[config.mk]
export PLATFORM = asap7
export DESIGN_NAME = k_alu_sched
export DESIGN_NICKNAME = d
export VERILOG_FILES = /design/src/rtl/k_alu_pkg.sv /design/src/rtl/rr_arb2.sv /design/src/rtl/k_alu_sched.sv
export SDC_FILE = /design/constraint.sdc
export NUM_CORES = 1
export LEC_CHECK = 0
export CORE_AREA = 1.5 1.5 10.2 10.4
export CORNER = TC
export DETAILED_ROUTE_END_ITERATION = 7
export DIE_AREA = 0 0 11.7 11.9
export DONT_BUFFER_PORTS = 1
export MAX_ROUTING_LAYER = M5
export PLACE_DENSITY_LB_ADDON = 0.2
export SLEW_MARGIN = 20
export SYNTH_ARGS = -nofsm -noshare
export SYNTH_HDL_FRONTEND = slang
export SYNTH_SLANG_ARGS = --single-unit
[constraint.sdc]
# times in ps, capacitances in fF
create_clock -name clk -period 350 [get_ports clk]
set_clock_uncertainty 15 [all_clocks]
set_input_delay 35 -clock clk [delete_from_list [all_inputs] [get_ports clk]]
set_output_delay 35 -clock clk [all_outputs]
set_load 5 [all_outputs]
[src/rtl/k_alu_pkg.sv]
// Shared types and defaults for the K_ALU scheduler: FSM state encoding,
// default operand/select widths and a small one-hot helper.
package k_alu_pkg;

  localparam int WIDTH_DEF = 8;
  localparam int SEL_W_DEF = 4;

  typedef enum logic [1:0] {
    ST_IDLE = 2'd0,
    ST_EXEC = 2'd1,
    ST_RESP = 2'd2
  } state_t;

  function automatic logic [1:0] onehot2(input logic idx);
    return idx ? 2'b10 : 2'b01;
  endfunction

endpackage

[src/rtl/rr_arb2.sv]
// Two-input round-robin arbiter: a lone requester always wins, a tie goes to
// the requester named by prio, and next_prio points away from the winner.
module rr_arb2
  import k_alu_pkg::*;
(
  input  logic [1:0] req,
  input  logic       prio,
  input  logic       grant_en,
  output logic [1:0] grant,
  output logic       next_prio
);

  logic w_win;

  always_comb begin
    w_win     = prio;
    grant     = 2'b00;
    next_prio = prio;
    if (req == 2'b01) begin
      w_win = 1'b0;
    end else if (req == 2'b10) begin
      w_win = 1'b1;
    end
    if (grant_en && (req != 2'b00)) begin
      grant     = onehot2(w_win);
      next_prio = ~w_win;
    end
  end

endmodule

[src/rtl/k_alu_sched.sv]
// Shares one combinational K_ALU between two requesters: round-robin grant,
// registered operands to the ALU, result capture, per-requester response.
module k_alu_sched
  import k_alu_pkg::*;
#(
  parameter int WIDTH = WIDTH_DEF,
  parameter int SEL_W = SEL_W_DEF
) (
  input  logic             clk,
  input  logic             rst_n,
  input  logic [1:0]       req_valid,
  output logic [1:0]       req_ready,
  input  logic [WIDTH-1:0] req_a0,
  input  logic [WIDTH-1:0] req_b0,
  input  logic [SEL_W-1:0] req_sel0,
  input  logic [WIDTH-1:0] req_a1,
  input  logic [WIDTH-1:0] req_b1,
  input  logic [SEL_W-1:0] req_sel1,
  output logic [WIDTH-1:0] alu_a,
  output logic [WIDTH-1:0] alu_b,
  output logic [SEL_W-1:0] alu_sel,
  input  logic [WIDTH-1:0] alu_res,
  output logic [1:0]       rsp_valid,
  input  logic [1:0]       rsp_ready,
  output logic [WIDTH-1:0] rsp_data,
  output logic             rsp_zero,
  output logic             busy
);

  state_t           r_state;
  logic             r_prio;
  logic             r_owner;
  logic             r_busy;
  logic [1:0]       r_rsp_valid_p2;
  logic [WIDTH-1:0] r_alu_a_p1;
  logic [WIDTH-1:0] r_alu_b_p1;
  logic [SEL_W-1:0] r_alu_sel_p1;
  logic [WIDTH-1:0] r_rsp_data_p2;

  logic [1:0]       w_grant;
  logic             w_next_prio;
  logic             w_grant_en;
  logic             w_rsp_accept;

  // Gating with rst_n keeps req_ready low while reset is held.
  assign w_grant_en = (r_state == ST_IDLE) && rst_n;

  rr_arb2 u_arb (
    .req       (req_valid),
    .prio      (r_prio),
    .grant_en  (w_grant_en),
    .grant     (w_grant),
    .next_prio (w_next_prio)
  );

  // r_rsp_valid_p2 is one-hot on the owner, so the non-owner's ready drops out.
  assign w_rsp_accept = |(r_rsp_valid_p2 & rsp_ready);

  always_ff @(posedge clk or negedge rst_n) begin
    if (!rst_n) begin
      r_state        <= ST_IDLE;
      r_prio         <= 1'b0;
      r_owner        <= 1'b0;
      r_busy         <= 1'b0;
      r_rsp_valid_p2 <= 2'b00;
      r_alu_a_p1     <= '0;
      r_alu_b_p1     <= '0;
      r_alu_sel_p1   <= '0;
      r_rsp_data_p2  <= '0;
    end else begin
      case (r_state)
        // p1: operands of the granted requester drive the ALU
        ST_IDLE: begin
          if (w_grant != 2'b00) begin
            r_alu_a_p1   <= w_grant[1] ? req_a1   : req_a0;
            r_alu_b_p1   <= w_grant[1] ? req_b1   : req_b0;
            r_alu_sel_p1 <= w_grant[1] ? req_sel1 : req_sel0;
            r_owner      <= w_grant[1];
            r_prio       <= w_next_prio;
            r_busy       <= 1'b1;
            r_state      <= ST_EXEC;
          end
        end
        // p2: ALU result captured and offered to the owner
        ST_EXEC: begin
          r_rsp_data_p2  <= alu_res;
          r_rsp_valid_p2 <= onehot2(r_owner);
          r_state        <= ST_RESP;
        end
        ST_RESP: begin
          if (w_rsp_accept) begin
            r_rsp_valid_p2 <= 2'b00;
            r_busy         <= 1'b0;
            r_state        <= ST_IDLE;
          end
        end
        default: begin
          r_rsp_valid_p2 <= 2'b00;
          r_busy         <= 1'b0;
          r_state        <= ST_IDLE;
        end
      endcase
    end
  end

  assign req_ready = w_grant;
  assign alu_a     = r_alu_a_p1;
  assign alu_b     = r_alu_b_p1;
  assign alu_sel   = r_alu_sel_p1;
  assign rsp_valid = r_rsp_valid_p2;
  assign rsp_data  = r_rsp_data_p2;
  assign rsp_zero  = (r_rsp_data_p2 == '0);
  assign busy      = r_busy;

endmodule

# After elaboration in Yosys (flattened, before gate mapping)
# Index checks and enable logic that the tools add are counted.
totals:
  reg_bits: 35
  input_bits: 54
  output_inout_bits: 34
  word_cells: 46
classes:
  eq_ne: 6
  mux: 15
  bitwise: 4
  n_reduce_logical: 12
op_table:
  columns: ["operator", "count"]
  rows:
  - ["2-to-1 mux 8 bit", 2]
  - ["case mux 2 bit (3 select lines)", 2]
  - ["2-to-1 mux 2 bit", 5]
  - ["zero test 8 bit", 1]
  - ["AND reduction 2 bit", 3]
  - ["AND reduction 3 bit", 2]
  - ["equality test 2 x 1 -> 1 bit, second input constant", 2]
  - ["equality test 2 bit, second input constant", 2]
  - ["2-to-1 mux 1 bit", 4]
  - ["2-to-1 mux 4 bit", 1]
  - ["nonzero test 2 bit", 2]
  - ["NOT 1 bit", 3]
  - ["case mux 1 bit (3 select lines)", 1]
  - ["bitwise AND 2 bit", 1]
  - ["logical AND 1 bit", 2]
  - ["zero test 2 bit", 1]
  - ["!= test 2 x 1 -> 1 bit, second input constant", 1]
  - ["!= test 2 bit, second input constant", 1]
  - ["OR reduction 2 bit", 1]

# Depth between registers and ports, before layout
# Gate-level depths: netlist of run 1.
depth:
  depth_word: 8
  depth_mapped: 4
  depth_no_buf: 3

# By module
# From an unflattened synthesis of run 1, not the netlist that was laid out.
hier_totals:
  hier_cells: 205
  area_unflattened_um2: 27.556
modules_own_cells:
  columns: ["mod", "instances", "cells_each", "area_each_um2", "seq_area_each_um2"]
  rows:
  - ["k_alu_sched", 1, 198, 26.973, 13.268]
  - ["rr_arb2", 1, 7, 0.583, 0.000]

# Least setup slack after synthesis of run 1
# No wires, ideal clock.
synth_timing:
  path_kind: "flip-flop to flip-flop"
  start: "register r_state[1]"
  end: "register r_alu_a_p1[0], in the netlist alu_a[0]"
  setup_time_ps: 19.8
  arrival_time_ps: 205.2
  required_ps: 315.2
  slack_ps: 110.0
  path_stages_with_launch: 5
  path_buffers: 1
  period_less_slack_ps: 240.0
  path_cell_list: "DFFASRHQNx1 > AND3x2 > AND3x1 > BUFx3 > AO222x2"
synth_via:
  elab_chain_len: 6
  word_cells_on_any_way: 7
  classes_between: "mux (2); reduce/logical (5)"
synth_rtl:
  columns: ["item", "line_no", "text"]
  rows:
  - ["start: declaration", "k_alu_sched.sv:30", "state_t r_state;"]
  - ["start signal: assignment", "k_alu_sched.sv:61", "r_state <= ST_IDLE;"]
  - ["start signal: assignment", "k_alu_sched.sv:81", "r_state <= ST_EXEC;"]
  - ["start signal: assignment", "k_alu_sched.sv:88", "r_state <= ST_RESP;"]
  - ["zero test 2 bit *", "k_alu_sched.sv:46", "assign w_grant_en = (r_state == ST_IDLE) && rst_n;"]
  - ["logical AND 1 bit *", "k_alu_sched.sv:46", null]
  - ["logical AND 1 bit *", "rr_arb2.sv:24", "if (grant_en && (req != 2'b00)) begin"]
  - ["2-to-1 mux 2 bit *", "rr_arb2.sv:24", null]
  - ["via req_ready[1]", "k_alu_sched.sv:12", "output logic [1:0] req_ready,"]
  - ["nonzero test 2 bit", "k_alu_sched.sv:74", "if (w_grant != 2'b00) begin"]
  - ["AND reduction 2 bit (no source line)", null, null]
  - ["end signal: assignment", "k_alu_sched.sv:75", "r_alu_a_p1 <= w_grant[1] ? req_a1 : req_a0;"]
  - ["end: declaration", "k_alu_sched.sv:35", "logic [WIDTH-1:0] r_alu_a_p1;"]
# Mark *: on every way through the listed nets, which the timed path passes. The rest lies on a longest branch.
# A chain may end at the register's enable or synchronous reset.

# Worst setup path after layout of run 1
layout_timing:
  start: "register r_state[0]"
  end: "output port req_ready[0]"
layout_via:
  elab_chain_len: 4
layout_rtl:
  columns: ["item", "line_no"]
  rows:
  - ["zero test 2 bit", "k_alu_sched.sv:46"]
  - ["logical AND 1 bit", "k_alu_sched.sv:46"]
  - ["logical AND 1 bit", "rr_arb2.sv:24"]
  - ["2-to-1 mux 2 bit", "rr_arb2.sv:24"]
  - ["end: declaration", "k_alu_sched.sv:12"]
# Every way passes these cells.

==> results of run 1 <==
how the worst min path moves through the flow:
stage	from	to	slack, ps	cells after the start
3_5_place_dp	rst_n	rsp_data[2]$_DFFE_PN0P_	-0.2	0
2_1_floorplan	rst_n	alu_a[0]$_DFFE_PN0P_	-1	0
5_1_grt	req_a0[4]	alu_a[4]$_DFFE_PN0P_	3	3
3_3_place_gp	rst_n	rsp_data[2]$_DFFE_PN0P_	-0.3	0
4_1_cts	rsp_ready[0]	r_state[1]$_DFFE_PN0P_	5	3
6_report	rsp_ready[0]	rsp_valid[0]$_DFFE_PN0P_	6	3
placed cells by master, fill, tap and decap left out, drive strengths merged:
cell | netlist | routed
BUF | 8 | 90
AND4 | 1 | 1
AO21 | 11 | 11
AO32 | 1 | 1
AND2 | 1 | 1
AOI221 | 1 | 1
OA21 | 1 | 1
OAI21 | 1 | 1
AND5 | 1 | 1
AO222 | 20 | 20
INV | 35 | 35
AOI21 | 2 | 2
OR2 | 1 | 1
DFFASRHQN | 35 | 35
NAND2 | 4 | 4
AND3 | 10 | 10
OA211 | 3 | 3
TIEHI | 1 | 35
layout make-up:
cell class                 instances  area, µm²
clock buffer                       8      0.787
fill                             377       42.4
inverter                          35       1.53
multi-input combinational         58       7.22
sequential                        35       13.3
tap                               64       1.87
tie                               35       1.53
timing repair buffer              82       6.01
layer usage:
layer,routed length [µm],vias up,global-route usage (%)
M1,-,683,-
M3,252,148,9.79
M2,206,972,9.61
M5,64,0,2.83
M6,0,0,-
M7,0,-,-
M4,91,50,3.88
report_power, final:
part,internal (µW),switching (µW),leakage (µW)
clock,36.3,37.7,0.000887
combinational,121,195,0.0127
sequential,196,24.9,0.00601
total,353,258,0.0195
registers in the layout (all words and copies together), names as in the netlist:
register   count
alu_sel        4
rsp_data       8
r_owner        1
r_state        2
alu_b          8
alu_a          8
busy           1
r_prio         1
rsp_valid      2
critical path, stage by stage (launching register included):
cell,delay (ps)
DFFASRHQNx1_ASAP7_75t_R,75
AND3x2_ASAP7_75t_R,40
OA211x2_ASAP7_75t_R,71
metrics by stage:
stage / hold slack (ps) / setup WS, ps
2_1_floorplan: -1.16 / 110
3_3_place_gp: -0.275 / 90.7
3_5_place_dp: -0.215 / 86.7
4_1_cts: 4.97 / 59.1
5_1_grt: 3.41 / 50.6
6_report: 5.64 / 60.1
cell families after synthesis:
| group | share of synthesized area (%) |
|---|---|
| buffers and inverters | 9.97 |
| AOI/OAI and AO/OA | 24.5 |
| DFF | 58.2 |
| and+or+nand+nor | 7.16 |
| other | 0.192 |
repair_timing:
item	4_1_cts	5_1_grt
hold endpoints to repair	67	0
hold buffers	80	0
gates resized for setup	0	0
setup buffers	0	0
==> results list, run 1 <==
* Total global-route track usage: 6.86%
* Share of cells above drive strength 1: 46.2%
* Final HPWL from detailed placement: 429 µm
* Area growth syn-to-layout: 41.2%
- Using the TritonRoute via totals, the vias-per-cell ratio works out to 5.85.
- Entering global routing, the biggest net connects 36 pins.
* Total Die Area: 139 µm²
* Number of global-route vias before repair: 1839
- Detailed-route via count: 1853
- The core region is 74.6 µm².
- VDD sags by at most 2.94 mV.
- The first detailed-routing pass ran for 4 iterations.
- Number of cells after detailed placement: 229
- The setup check on the worst reg-to-reg path leaves a slack of 65 ps.
- Worst setup path end: req_ready[0]
* Async set-or-reset flop fraction in the synthesized netlist: 100%
- Cell area after synthesis: 22.8 µm²
* Depth of the worst register-to-register path: 4
* Crit. End Element: primary output
- Die width: 11.7 µm
- Gp weighted congestion: 0.602
- In this run the worst setup path begins at r_state[0]$_DFFE_PN0P_.
- Count of input and output buffers: 0
- Sinks on Clock Net: 35
- Clock insertion delay at the later pin of the skew report: 51 ps
- Most instantiated cells after synthesis: DFFASRHQNx1_ASAP7_75t_R, INVx1_ASAP7_75t_R, AO222x2_ASAP7_75t_R
- The synthesized design contains 35 register bits.
- Num CTS Buffers: 5
- R2r endpoint: alu_a[7]$_DFFE_PN0P_
* Dominant cells by area after synthesis: DFFASRHQNx1_ASAP7_75t_R, AO222x2_ASAP7_75t_R, INVx1_ASAP7_75t_R
- Worst-path clk slew: 32 ps
* Worst hold path type: in -> reg
- The cell sitting at the root of the clock tree is a BUFx2_ASAP7_75t_R.
- By startpoint and endpoint, the worst setup path is classified as reg -> out.
* Yosys warning count: 1
- Total non-filler cell area in the finished layout: 32.2 µm²
* Launching point of the worst reg2reg path: r_state[0]$_DFFE_PN0P_
- Final Cycle Share: 82.8%
* Cell area after placement: 25.6 µm²
- Once the floorplan was initialized, standard cells occupied 30.5% of the core.
- Mean cell area of the mapped netlist: 0.166 µm²
* Post-detailed-route count of antenna-violating nets: 0
- Die height: 11.9 µm
- Of all cell types, the one taking the most synthesized area is DFFASRHQNx1_ASAP7_75t_R.
- Final cell count without fillers: 317
- The run finished with clean final reports.
* Remaining Overflow, GRT: 0
- After detailed routing, the number of remaining DRC violations is 0.
- At the worst endpoint, the arrival time is 240 ps.
- Static Leak: 0.0195 µW
- Of the post-synthesis cell area, the dominant cell type holds 58.2%.
- Worst path required time: 300 ps
- Total power per unit cell area: 19000 mW/mm²
- Counting distinct cell types in the post-synthesis netlist gives 21.
- After detailed routing, the average wire length per cell comes to 1.94 µm.
- The count of pins over their slew limit was 0.
* Relative slew slack: 51.3%
- DRC violation total after the first TritonRoute iteration: 42
- Layout Nets: 306
* Max_cap viols: 0
- Antenna Cells: 0
- Synthesis produced 137 cells.
- Setup violations remaining at the end of the flow were counted as 0.
- For this design the top-level I/O count stands at 88.
- Final TNS setup: 0 ps
- RSZ-0062 raised after global routing: no
- For the finished layout, the period the worst path requires is 290 ps.
- Row generation in the floorplan step produced 32 rows.
- The hold violation count in the final report is 0.
* Utilization after layout: 43.1%
* Number of H-tree levels: 2
* Pin slew with the least headroom to its limit: 156 ps
- Maximum root-to-sink buffer count: 2
- The final layout contains routed wiring with a total length of 615 µm.
- Based on the critical path, the design can be clocked at up to 3450 MHz.
- TritonCTS built the clock tree.
- Share of synthesized area occupied by flip-flops and latches: 58.2%
- Of all nets on the critical path, the largest fanout is 22.
- Startpoint Class: flip-flop
* Power Total: 611 µW
- Global-route wire length before repair: 917 µm
- Prevailing post-synth register cell: DFFASRHQNx1_ASAP7_75t_R
Note: power is estimated with default switching activity, not from simulation.
==> run 2, diff against run 1 <==
--- a/config.mk
+++ b/config.mk
@@ -5,10 +5,11 @@
 export SDC_FILE = /design/constraint.sdc
 export NUM_CORES = 1
 export LEC_CHECK = 0
-export CORE_AREA = 1.5 1.5 10.2 10.4
+export ABC_AREA = 1
+export CORE_AREA = 1.5 1.5 11.5 11.7
 export CORNER = TC
 export DETAILED_ROUTE_END_ITERATION = 7
-export DIE_AREA = 0 0 11.7 11.9
+export DIE_AREA = 0 0 13 13.2
 export DONT_BUFFER_PORTS = 1
 export MAX_ROUTING_LAYER = M5
 export PLACE_DENSITY_LB_ADDON = 0.2
==> constraint.sdc (replaced) <==
# times in ps, capacitances in fF
create_clock -name clk -period 259 [get_ports clk]
set_clock_uncertainty 15 [all_clocks]
set_input_delay 25.9 -clock clk [delete_from_list [all_inputs] [get_ports clk]]
set_output_delay 25.9 -clock clk [all_outputs]
set_load 5 [all_outputs]
==> results list, run 2 <==
* Result of the run: complete, but fails checks
- The checks that failed: negative setup slack.
* Total Die Area: 172 µm² (+23%)
- In this run the worst hold path is classified as in -> reg.
* Cell chain of the critical path: NOR2x1, AOI21x1, BUFx6f, AND2x4
* Clock insertion delay at the later pin of the skew report: 52 ps (about the same)
- Gp weighted congestion: 0.543 (-9.9%)
- Share of cells above drive strength 1: 45.9% (-0.35 points)
- Maximum vdd drop: 5.23 mV (+78%)
* Utilization after layout: 47.6% (+4.5 points)
- Cell internal pwr: 519 µW (+47%)
- The worst setup path is of the reg -> out kind.
* CP arrival: 225 ps (-15 ps)
- Global-route wire length before repair: 1180 µm (+29%)
* Setup violation total in the final timing report: 8 (+8)
* Cell taking the most area after synthesis: DFFASRHQNx1_ASAP7_75t_R
- Most numerous cell in the Yosys netlist: INVx1_ASAP7_75t_R
- Depth of the worst register-to-register path: 6 (+2)
- The setup slack of the worst register-to-register path was -4 ps (-69 ps).
- The number of H-tree levels is 2 (unchanged).
- The area of placed instances was 34.1 µm² (+33%).
- Detailed-route DRC error count: 0 (unchanged)
* CP max stage cell: DFFASRHQNx1_ASAP7_75t_R
- Most frequent cells in the layout: BUFx2_ASAP7_75t_R, INVx1_ASAP7_75t_R, DFFASRHQNx1_ASAP7_75t_R, TIEHIx1_ASAP7_75t_R
* First-pass DRT Iterations: 4 (unchanged)
- The gate count of the mapped netlist is 209 (+53%).
* Area fraction of the dominant cell type after synthesis: 44.0% (-14 points)
- Launching point of the worst reg2reg path: r_prio$_DFFE_PN0P_
* Post-detailed-route count of antenna-violating nets: 0 (unchanged)
- The number of buffers on the longest clock path is 2 (unchanged).
- The number of distinct standard cells referenced by the synthesized netlist was 21 (unchanged).
- The hold slack was 3.37 ps (-2.27 ps).
- Part of the power in combinational logic: 58.5% (+6.7 points)
- Derived from the worst setup path, the maximum achievable clock frequency is 3760 MHz.
* Total power per unit cell area: 20800 mW/mm² (+9.7%)
* Total count of max-transition violations in the final report: 0 (unchanged)
- After layout, the minimum clock period comes to 266 ps.
- Worst path required time: 218 ps (-82 ps)
- The area of the mapped netlist is 30.1 µm² (+32%).
- The clock transition at the registers of the reported paths was 35 ps (+3 ps).
* Layout Nets: 467 (+53%)
- The relative max-transition margin was 48.0% (-3.3 points).
- CP max FO: 3 (-86%)
- Final setup slack of the worst path: -6.66 ps (-66.8 ps)
- The overall fraction of global-route tracks in use was 7.00% (+0.15 points).
- Num CTS Buffers: 5 (unchanged)
- Switching share of power: 47.2% (+5.1 points)
* Share of synthesized area occupied by flip-flops and latches: 44.0% (-14 points)
- Antenna Cells: 0 (unchanged)
- The worst setup path is launched from a flip-flop.
- Final Cycle Share: 103%
- Sorting the synthesized cells by area gives the leading types as DFFASRHQNx1_ASAP7_75t_R, NAND3x1_ASAP7_75t_R, OAI21x1_ASAP7_75t_R.
- The overall overflow remaining after global route came to 0 (unchanged).
* Placement row count: 37 (+16%)
- The hold violation count in the final report is 0 (unchanged).
- Number of cells on the worst hold path: 5 (+2)
* Clock share of power: 10.5% (-1.6 points)
- Hold Path End: alu_a[7]$_DFFE_PN0P_
* Most frequent standard cell in the layout excluding fill and tap cells: BUFx2_ASAP7_75t_R
- TritonCTS clock tree: built
- The net switching power was 464 µW (+80%).
- Total non-filler cell area in the finished layout: 47.3 µm² (+47%)
- The commonest cells after synthesis are INVx1_ASAP7_75t_R, DFFASRHQNx1_ASAP7_75t_R, NAND3x1_ASAP7_75t_R, OAI21x1_ASAP7_75t_R, NAND2x1_ASAP7_75t_R.
- The final routed wirelength across all metal layers was 799 µm (+30%).
- The area of the placeable core was 99.3 µm² (+33%).
* Sinks on Clock Net: 35 (unchanged)
- Count of input and output buffers: 0 (unchanged)
- Starting density of the core: 30.4% (-0.19 points)
* Boundary pin count: 88 (unchanged)
- Count of state elements after synthesis: 35 (unchanged)
- In this run the critical register-to-register path is captured at alu_sel[3]$_DFFE_PN0P_.
- Pin slew with the least headroom to its limit: 166 ps (+10.5 ps)
- The pin count of the biggest net entering global routing is 37 (+2.8%).
- The worst hold path begins at req_a0[7].
* Area growth syn-to-layout: 56.8%
- DRC violation total after the first TritonRoute iteration: 35 (-17%)
- Relative contribution of sequential cells to total power: 31.0% (-5.1 points)
- CTS placed an instance of BUFx2_ASAP7_75t_R at the clock tree root.
* Async set-or-reset flop fraction in the synthesized netlist: 100% (unchanged)
- Number of global-route vias before repair: 2430 (+32%)
* Die height: 13.2 µm (+11%)
- The number of vias per cell came to 5.37 (-8.2%).
- The worst stage delay on the critical path is 74 ps (about the same).
- The final total negative setup slack came to -24.1 ps (-24.1 ps).
* RSZ-0062 raised after global routing: yes
- The horizontal die dimension is 13 µm (+11%).
* Average wire length per cell after detail routing: 1.64 µm (-16%)
* Max_cap viols: 0 (unchanged)
* Yosys warning count: 1 (unchanged)
* Mean cell area of the mapped netlist: 0.144 µm² (-13%)
- The leakage power was 0.0323 µW (+65%).
* Final HPWL from detailed placement: 514 µm (+20%)
- Among all flip-flop cells after synthesis, the most frequent one is DFFASRHQNx1_ASAP7_75t_R.
- Detailed-route via count: 2620 (+41%)
* DP Worst Slack: 13.4 ps (-73.4 ps)
- Crit. End Element: primary output
-- run 2: kinds of logic (layout without fill, tap and decap cells) --
family | count (synthesis) | in the layout | synth area share (%)
and+or+nand+nor | 79 | 79 | 30.6
buffers and inverters | 50 | 221 | 8.95
AOI/OAI and AO/OA | 44 | 44 | 16.3
DFF | 35 | 35 | 44.0
other | 1 | 35 | 0.145
-- run 2: critical path: cells and delay by family, from the launching register on --
kind | cells | cell delay [ps]
and+or+nand+nor | 2 | 44
DFF | 1 | 74
buffers and inverters | 1 | 25
AOI/OAI and AO/OA | 1 | 28
-- run 2: cell type report --
type / count / area (µm²)
clock buffer: 8 / 0.787
multi-input combinational: 123 / 14.2
fill: 469 / 52.0
tap: 74 / 2.16
timing repair buffer: 173 / 13.5
tie: 35 / 1.53
inverter: 40 / 1.79
sequential: 35 / 13.3
-- run 2: what timing repair did --
action,CTS,global route
endpoints found under the setup margin,2,22
cloned,1,0
endpoints found under the hold margin,69,20
hold buffers,101,53
resized for setup,6,1
setup buffers,7,1
pin swaps,4,2
-- run 2: worst max-delay path by stage --
stage / start / cells past startpoint / end / slack, ps
after floorplan: r_state[0]$_DFFE_PN0P_ / 6 / alu_a[4]$_DFFE_PN0P_ / 6
after global placement: r_state[1]$_DFFE_PN0P_ / 4 / req_ready[0] / 15
after detailed placement: r_state[1]$_DFFE_PN0P_ / 4 / req_ready[0] / 13
after CTS: r_prio$_DFFE_PN0P_ / 4 / req_ready[0] / -9
after global routing: r_prio$_DFFE_PN0P_ / 4 / req_ready[0] / -17
final: r_prio$_DFFE_PN0P_ / 4 / req_ready[0] / -7
-- run 2: power by group through the flow --
stage	logic, µW	registers (µW)	clock network [µW]
6_report	575	305	103
5_1_grt	606	310	109
4_1_cts	565	305	106
3_5_place_dp	474	312	0
3_3_place_gp	473	311	0
2_1_floorplan	427	308	0
-- run 2: metrics by stage --
| step | total power (µW) | instances |
|---|---|---|
| floorplan | 735 | 243 |
| global placement | 783 | 317 |
| detailed placement | 786 | 317 |
| global route | 1020 | 488 |
| finish | 983 | 488 |
| CTS | 976 | 434 |
-- run 2: metal layers --
metal | up-vias | GRT usage (%) | routed length [µm]
M6 | 0 | - | 0
M1 | 1026 | - | -
M5 | 0 | 2.06 | 43
M7 | - | - | 0
M3 | 170 | 9.85 | 360
M2 | 1380 | 12.2 | 310
M4 | 44 | 2.42 | 85
==> run 3, diff against run 2 <==
==> constraint.sdc (replaced) <==
# times in ps, capacitances in fF
create_clock -name clk -period 250 [get_ports clk]
set_clock_uncertainty 15 [all_clocks]
set_input_delay 25 -clock clk [delete_from_list [all_inputs] [get_ports clk]]
set_output_delay 25 -clock clk [all_outputs]
set_load 5 [all_outputs]
==> results list, run 3 (synthesis gave the netlist of run 2 again) <==
- Result of the run: complete, but fails checks
- Failing checks: negative hold slack, negative setup slack
* Final number of hold-violating endpoints: 7 (+7)
- The worst path uses 111% of the clock period.
- The largest fanout of any net on the critical path was 3 (unchanged).
- Worst hold path type: in -> async
- The count of buffer and inverter cells on the critical path was 3 (+2).
- The worst reg2reg path depth came to 8 (+2).
* Num CTS Buffers: 5 (unchanged)
* Clock share of power: 10.6% (about the same)
- Sinks on Clock Net: 35 (unchanged)
- The final routed DRC violation total came to 0 (unchanged).
* CP arrival: 239 ps (+14 ps)
- Total Die Area: 172 µm² (unchanged)
- The leakage power was 0.0338 µW (+4.8%).
- Detailed-route via count: 2599 (-0.80%)
* Most frequent cells in the layout: BUFx2_ASAP7_75t_R, INVx1_ASAP7_75t_R, DFFASRHQNx1_ASAP7_75t_R, TIEHIx1_ASAP7_75t_R, OAI21x1_ASAP7_75t_R
- The relative max-transition margin was 50.0% (+2.0 points).
- Most frequent standard cell in the layout excluding fill and tap cells: BUFx2_ASAP7_75t_R
- Boundary pin count: 88 (unchanged)
* Floorplan Core Area: 99.3 µm² (unchanged)
- The worst setup path is launched from a flip-flop.
- Root Driver: BUFx2_ASAP7_75t_R
- Worst hold-check slack: -2.80 ps (-6.17 ps)
- The row count came to 37 (unchanged).
- Relative contribution of sequential cells to total power: 30.0% (-1.0 points)
- Relative to the synthesized area, the layout overhead comes to 63.7%.
- Final setup slack of the worst path: -28.5 ps (-21.8 ps)
- Pin slew with the least headroom to its limit: 160 ps (-6.34 ps)
* Sum of routed wire length over all layers: 889 µm (+11%)
* Final HPWL from detailed placement: 514 µm (about the same)
- First-pass DRT Iterations: 4 (unchanged)
* Average wire length per cell after detail routing: 1.80 µm (+9.7%)
- Count of input and output buffers: 0 (unchanged)
- The number of vias per cell came to 5.25 (-2.2%).
- Fmax: 3590 MHz
- The net switching power is 503 µW (+8.3%).
* Largest delay share family, worst path: flip-flops
* Total count of max-transition violations in the final report: 0 (unchanged)
* Total power per unit cell area: 21200 mW/mm² (+2.1%)
* Gp weighted congestion: 0.554 (+2.1%)
* Clock insertion delay at the later pin of the skew report: 52 ps (about the same)
- Die width: 13 µm (unchanged)
- Remaining Overflow, GRT: 0 (unchanged)
- Starting density of the core: 30.4% (unchanged)
- Top cell by count, worst path: BUFx3_ASAP7_75t_R
* Switching share of power: 48.0% (+0.76 points)
* Final TNS setup: -58.3 ps (-34.2 ps)
- Number of H-tree levels: 2 (unchanged)
* Utilization after layout: 49.7% (+2.1 points)
* Share of cells above drive strength 1: 49.4% (+3.5 points)
- The worst stage delay on the critical path is 76 ps (+3 ps).
* Cell internal pwr: 545 µW (+5.1%)
- TritonCTS built the clock tree.
- Logic depth of the worst setup path including buffers: 6 (+2)
- The critical path is of the reg -> out type.
- The worst-case vdd ir drop was 6.86 mV (+31%).
- The slowest stage of the critical path is the DFFASRHQNx1_ASAP7_75t_R cell.
- The clock transition at the registers of the reported paths is 36 ps (about the same).
* Total global-route track usage: 7.50% (+0.50 points)
- The number of global-route vias before repair was 2336 (-3.9%).
- Min cycle time layout: 279 ps
- The final layout net count was 474 (+1.5%).
- Setup violation total in the final timing report: 8 (unchanged)
* Part of the power in combinational logic: 59.4% (+0.9 points)
- Worst path required time: 210 ps (-8 ps)
- The critical path goes through BUFx3, NAND2x1, AOI21x1, BUFx3, NOR2x2, BUFx6f.
* DRC violation total after the first TritonRoute iteration: 24 (-31%)
- Max_cap viols: 0 (unchanged)
- Post-detailed-route count of antenna-violating nets: 0 (unchanged)
- The pin count of the biggest net entering global routing was 36 (-2.7%).
- The count of antenna diodes in the layout was 0 (unchanged).
* Maximum root-to-sink buffer count: 2 (unchanged)
- Setup repair after global routing could not meet its margin everywhere.
- Die height: 13.2 µm (unchanged)
- Global-route wire length before repair: 1250 µm (+6.0%)
- The worst setup path is captured at a primary output.
## run 3: changes by cell type in the layout (fill, tap and decap cells not counted), moves of 2 or more
cell / before / now
BUFx12f_ASAP7_75t_R: 0 / 3
BUFx2_ASAP7_75t_R: 160 / 162
BUFx3_ASAP7_75t_R: 11 / 13
BUFx8_ASAP7_75t_R: 3 / 1
NAND3x1_ASAP7_75t_R: 27 / 19
NAND3x2_ASAP7_75t_R: 0 / 8
NOR2x1_ASAP7_75t_R: 20 / 17
NOR2x2_ASAP7_75t_R: 3 / 6
## run 3: per-layer routing
layer | routed length [µm] | global-route usage (%)
M2 | 328 | 12.7
M4 | 83 | 2.58
M7 | 0 | -
M5 | 45 | 1.96
M3 | 430 | 11.0
M6 | 0 | -
## run 3: path summary, 6_finish.rpt
check	startpoint	end	slack [ps]
min reg2reg	busy$_DFFE_PN0P_	busy$_DFFE_PN0P_	40
max in group asynchronous	rst_n	alu_b[7]$_DFFE_PN0P_	184
min in group clk	req_valid[1]	r_state[1]$_DFFE_PN0P_	4
min	rst_n	rsp_data[1]$_DFFE_PN0P_	-3
max reg2reg	r_prio$_DFFE_PN0P_	alu_b[2]$_DFFE_PN0P_	-3
max	r_prio$_DFFE_PN0P_	req_ready[1]	-29
## run 3: final cells by class
cell class / instances / area [µm²]
Clock buffer: 7 / 0.744
Clock inverter: 1 / 0.0729
Fill cell: 488 / 49.9
Inverter: 40 / 1.85
Multi-Input combinational cell: 123 / 15.4
Sequential cell: 35 / 13.3
Tap cell: 74 / 2.16
Tie cell: 35 / 1.53
Timing Repair Buffer: 179 / 14.2
Timing Repair inverter: 1 / 0.117
## run 3: through the flow
| stage | cells | area [µm²] | hold slack (ps) | worst slack, ps | total power [µW] |
|---|---|---|---|---|---|
| 2_1_floorplan | 243 | 31.8 | -11.2 | 0.913 | 764 |
| 3_3_place_gp | 317 | 34.0 | -10.2 | 6.41 | 813 |
| 3_5_place_dp | 317 | 34.0 | -10.2 | 3.32 | 814 |
| 4_1_cts | 438 | 43.6 | -29.0 | -31.8 | 1010 |
| 5_1_grt | 495 | 49.3 | 0.453 | -40.0 | 1090 |
| 6_report | 495 | 49.3 | -2.80 | -28.5 | 1050 |
## run 3: worst reg2reg max path, stage delays in order, from the launching register on
cell,delay (ps)
DFFASRHQNx1_ASAP7_75t_R,74
BUFx3_ASAP7_75t_R,26
NAND2x1_ASAP7_75t_R,9
AOI21x1_ASAP7_75t_R,14
BUFx3_ASAP7_75t_R,24
BUFx6f_ASAP7_75t_R,21
BUFx12f_ASAP7_75t_R,23
NAND3x2_ASAP7_75t_R,15
NAND3x1_ASAP7_75t_R,14
## run 3: timing repair
item	4_1_cts	5_1_grt
gates cloned	2	1
pin swaps	6	11
hold buffers	102	55
hold endpoints to repair	68	21
setup buffers	9	1
setup endpoints to repair	2	21
gates resized for setup	10	19
## run 3: power groups by stage
stage	Sequential (µW)	Clock (µW)	Combinational [µW]
after detailed placement	321	0	493
after CTS	315	113	584
after global placement	321	0	493
final	315	111	623
after floorplan	319	0	445
after global routing	320	118	654
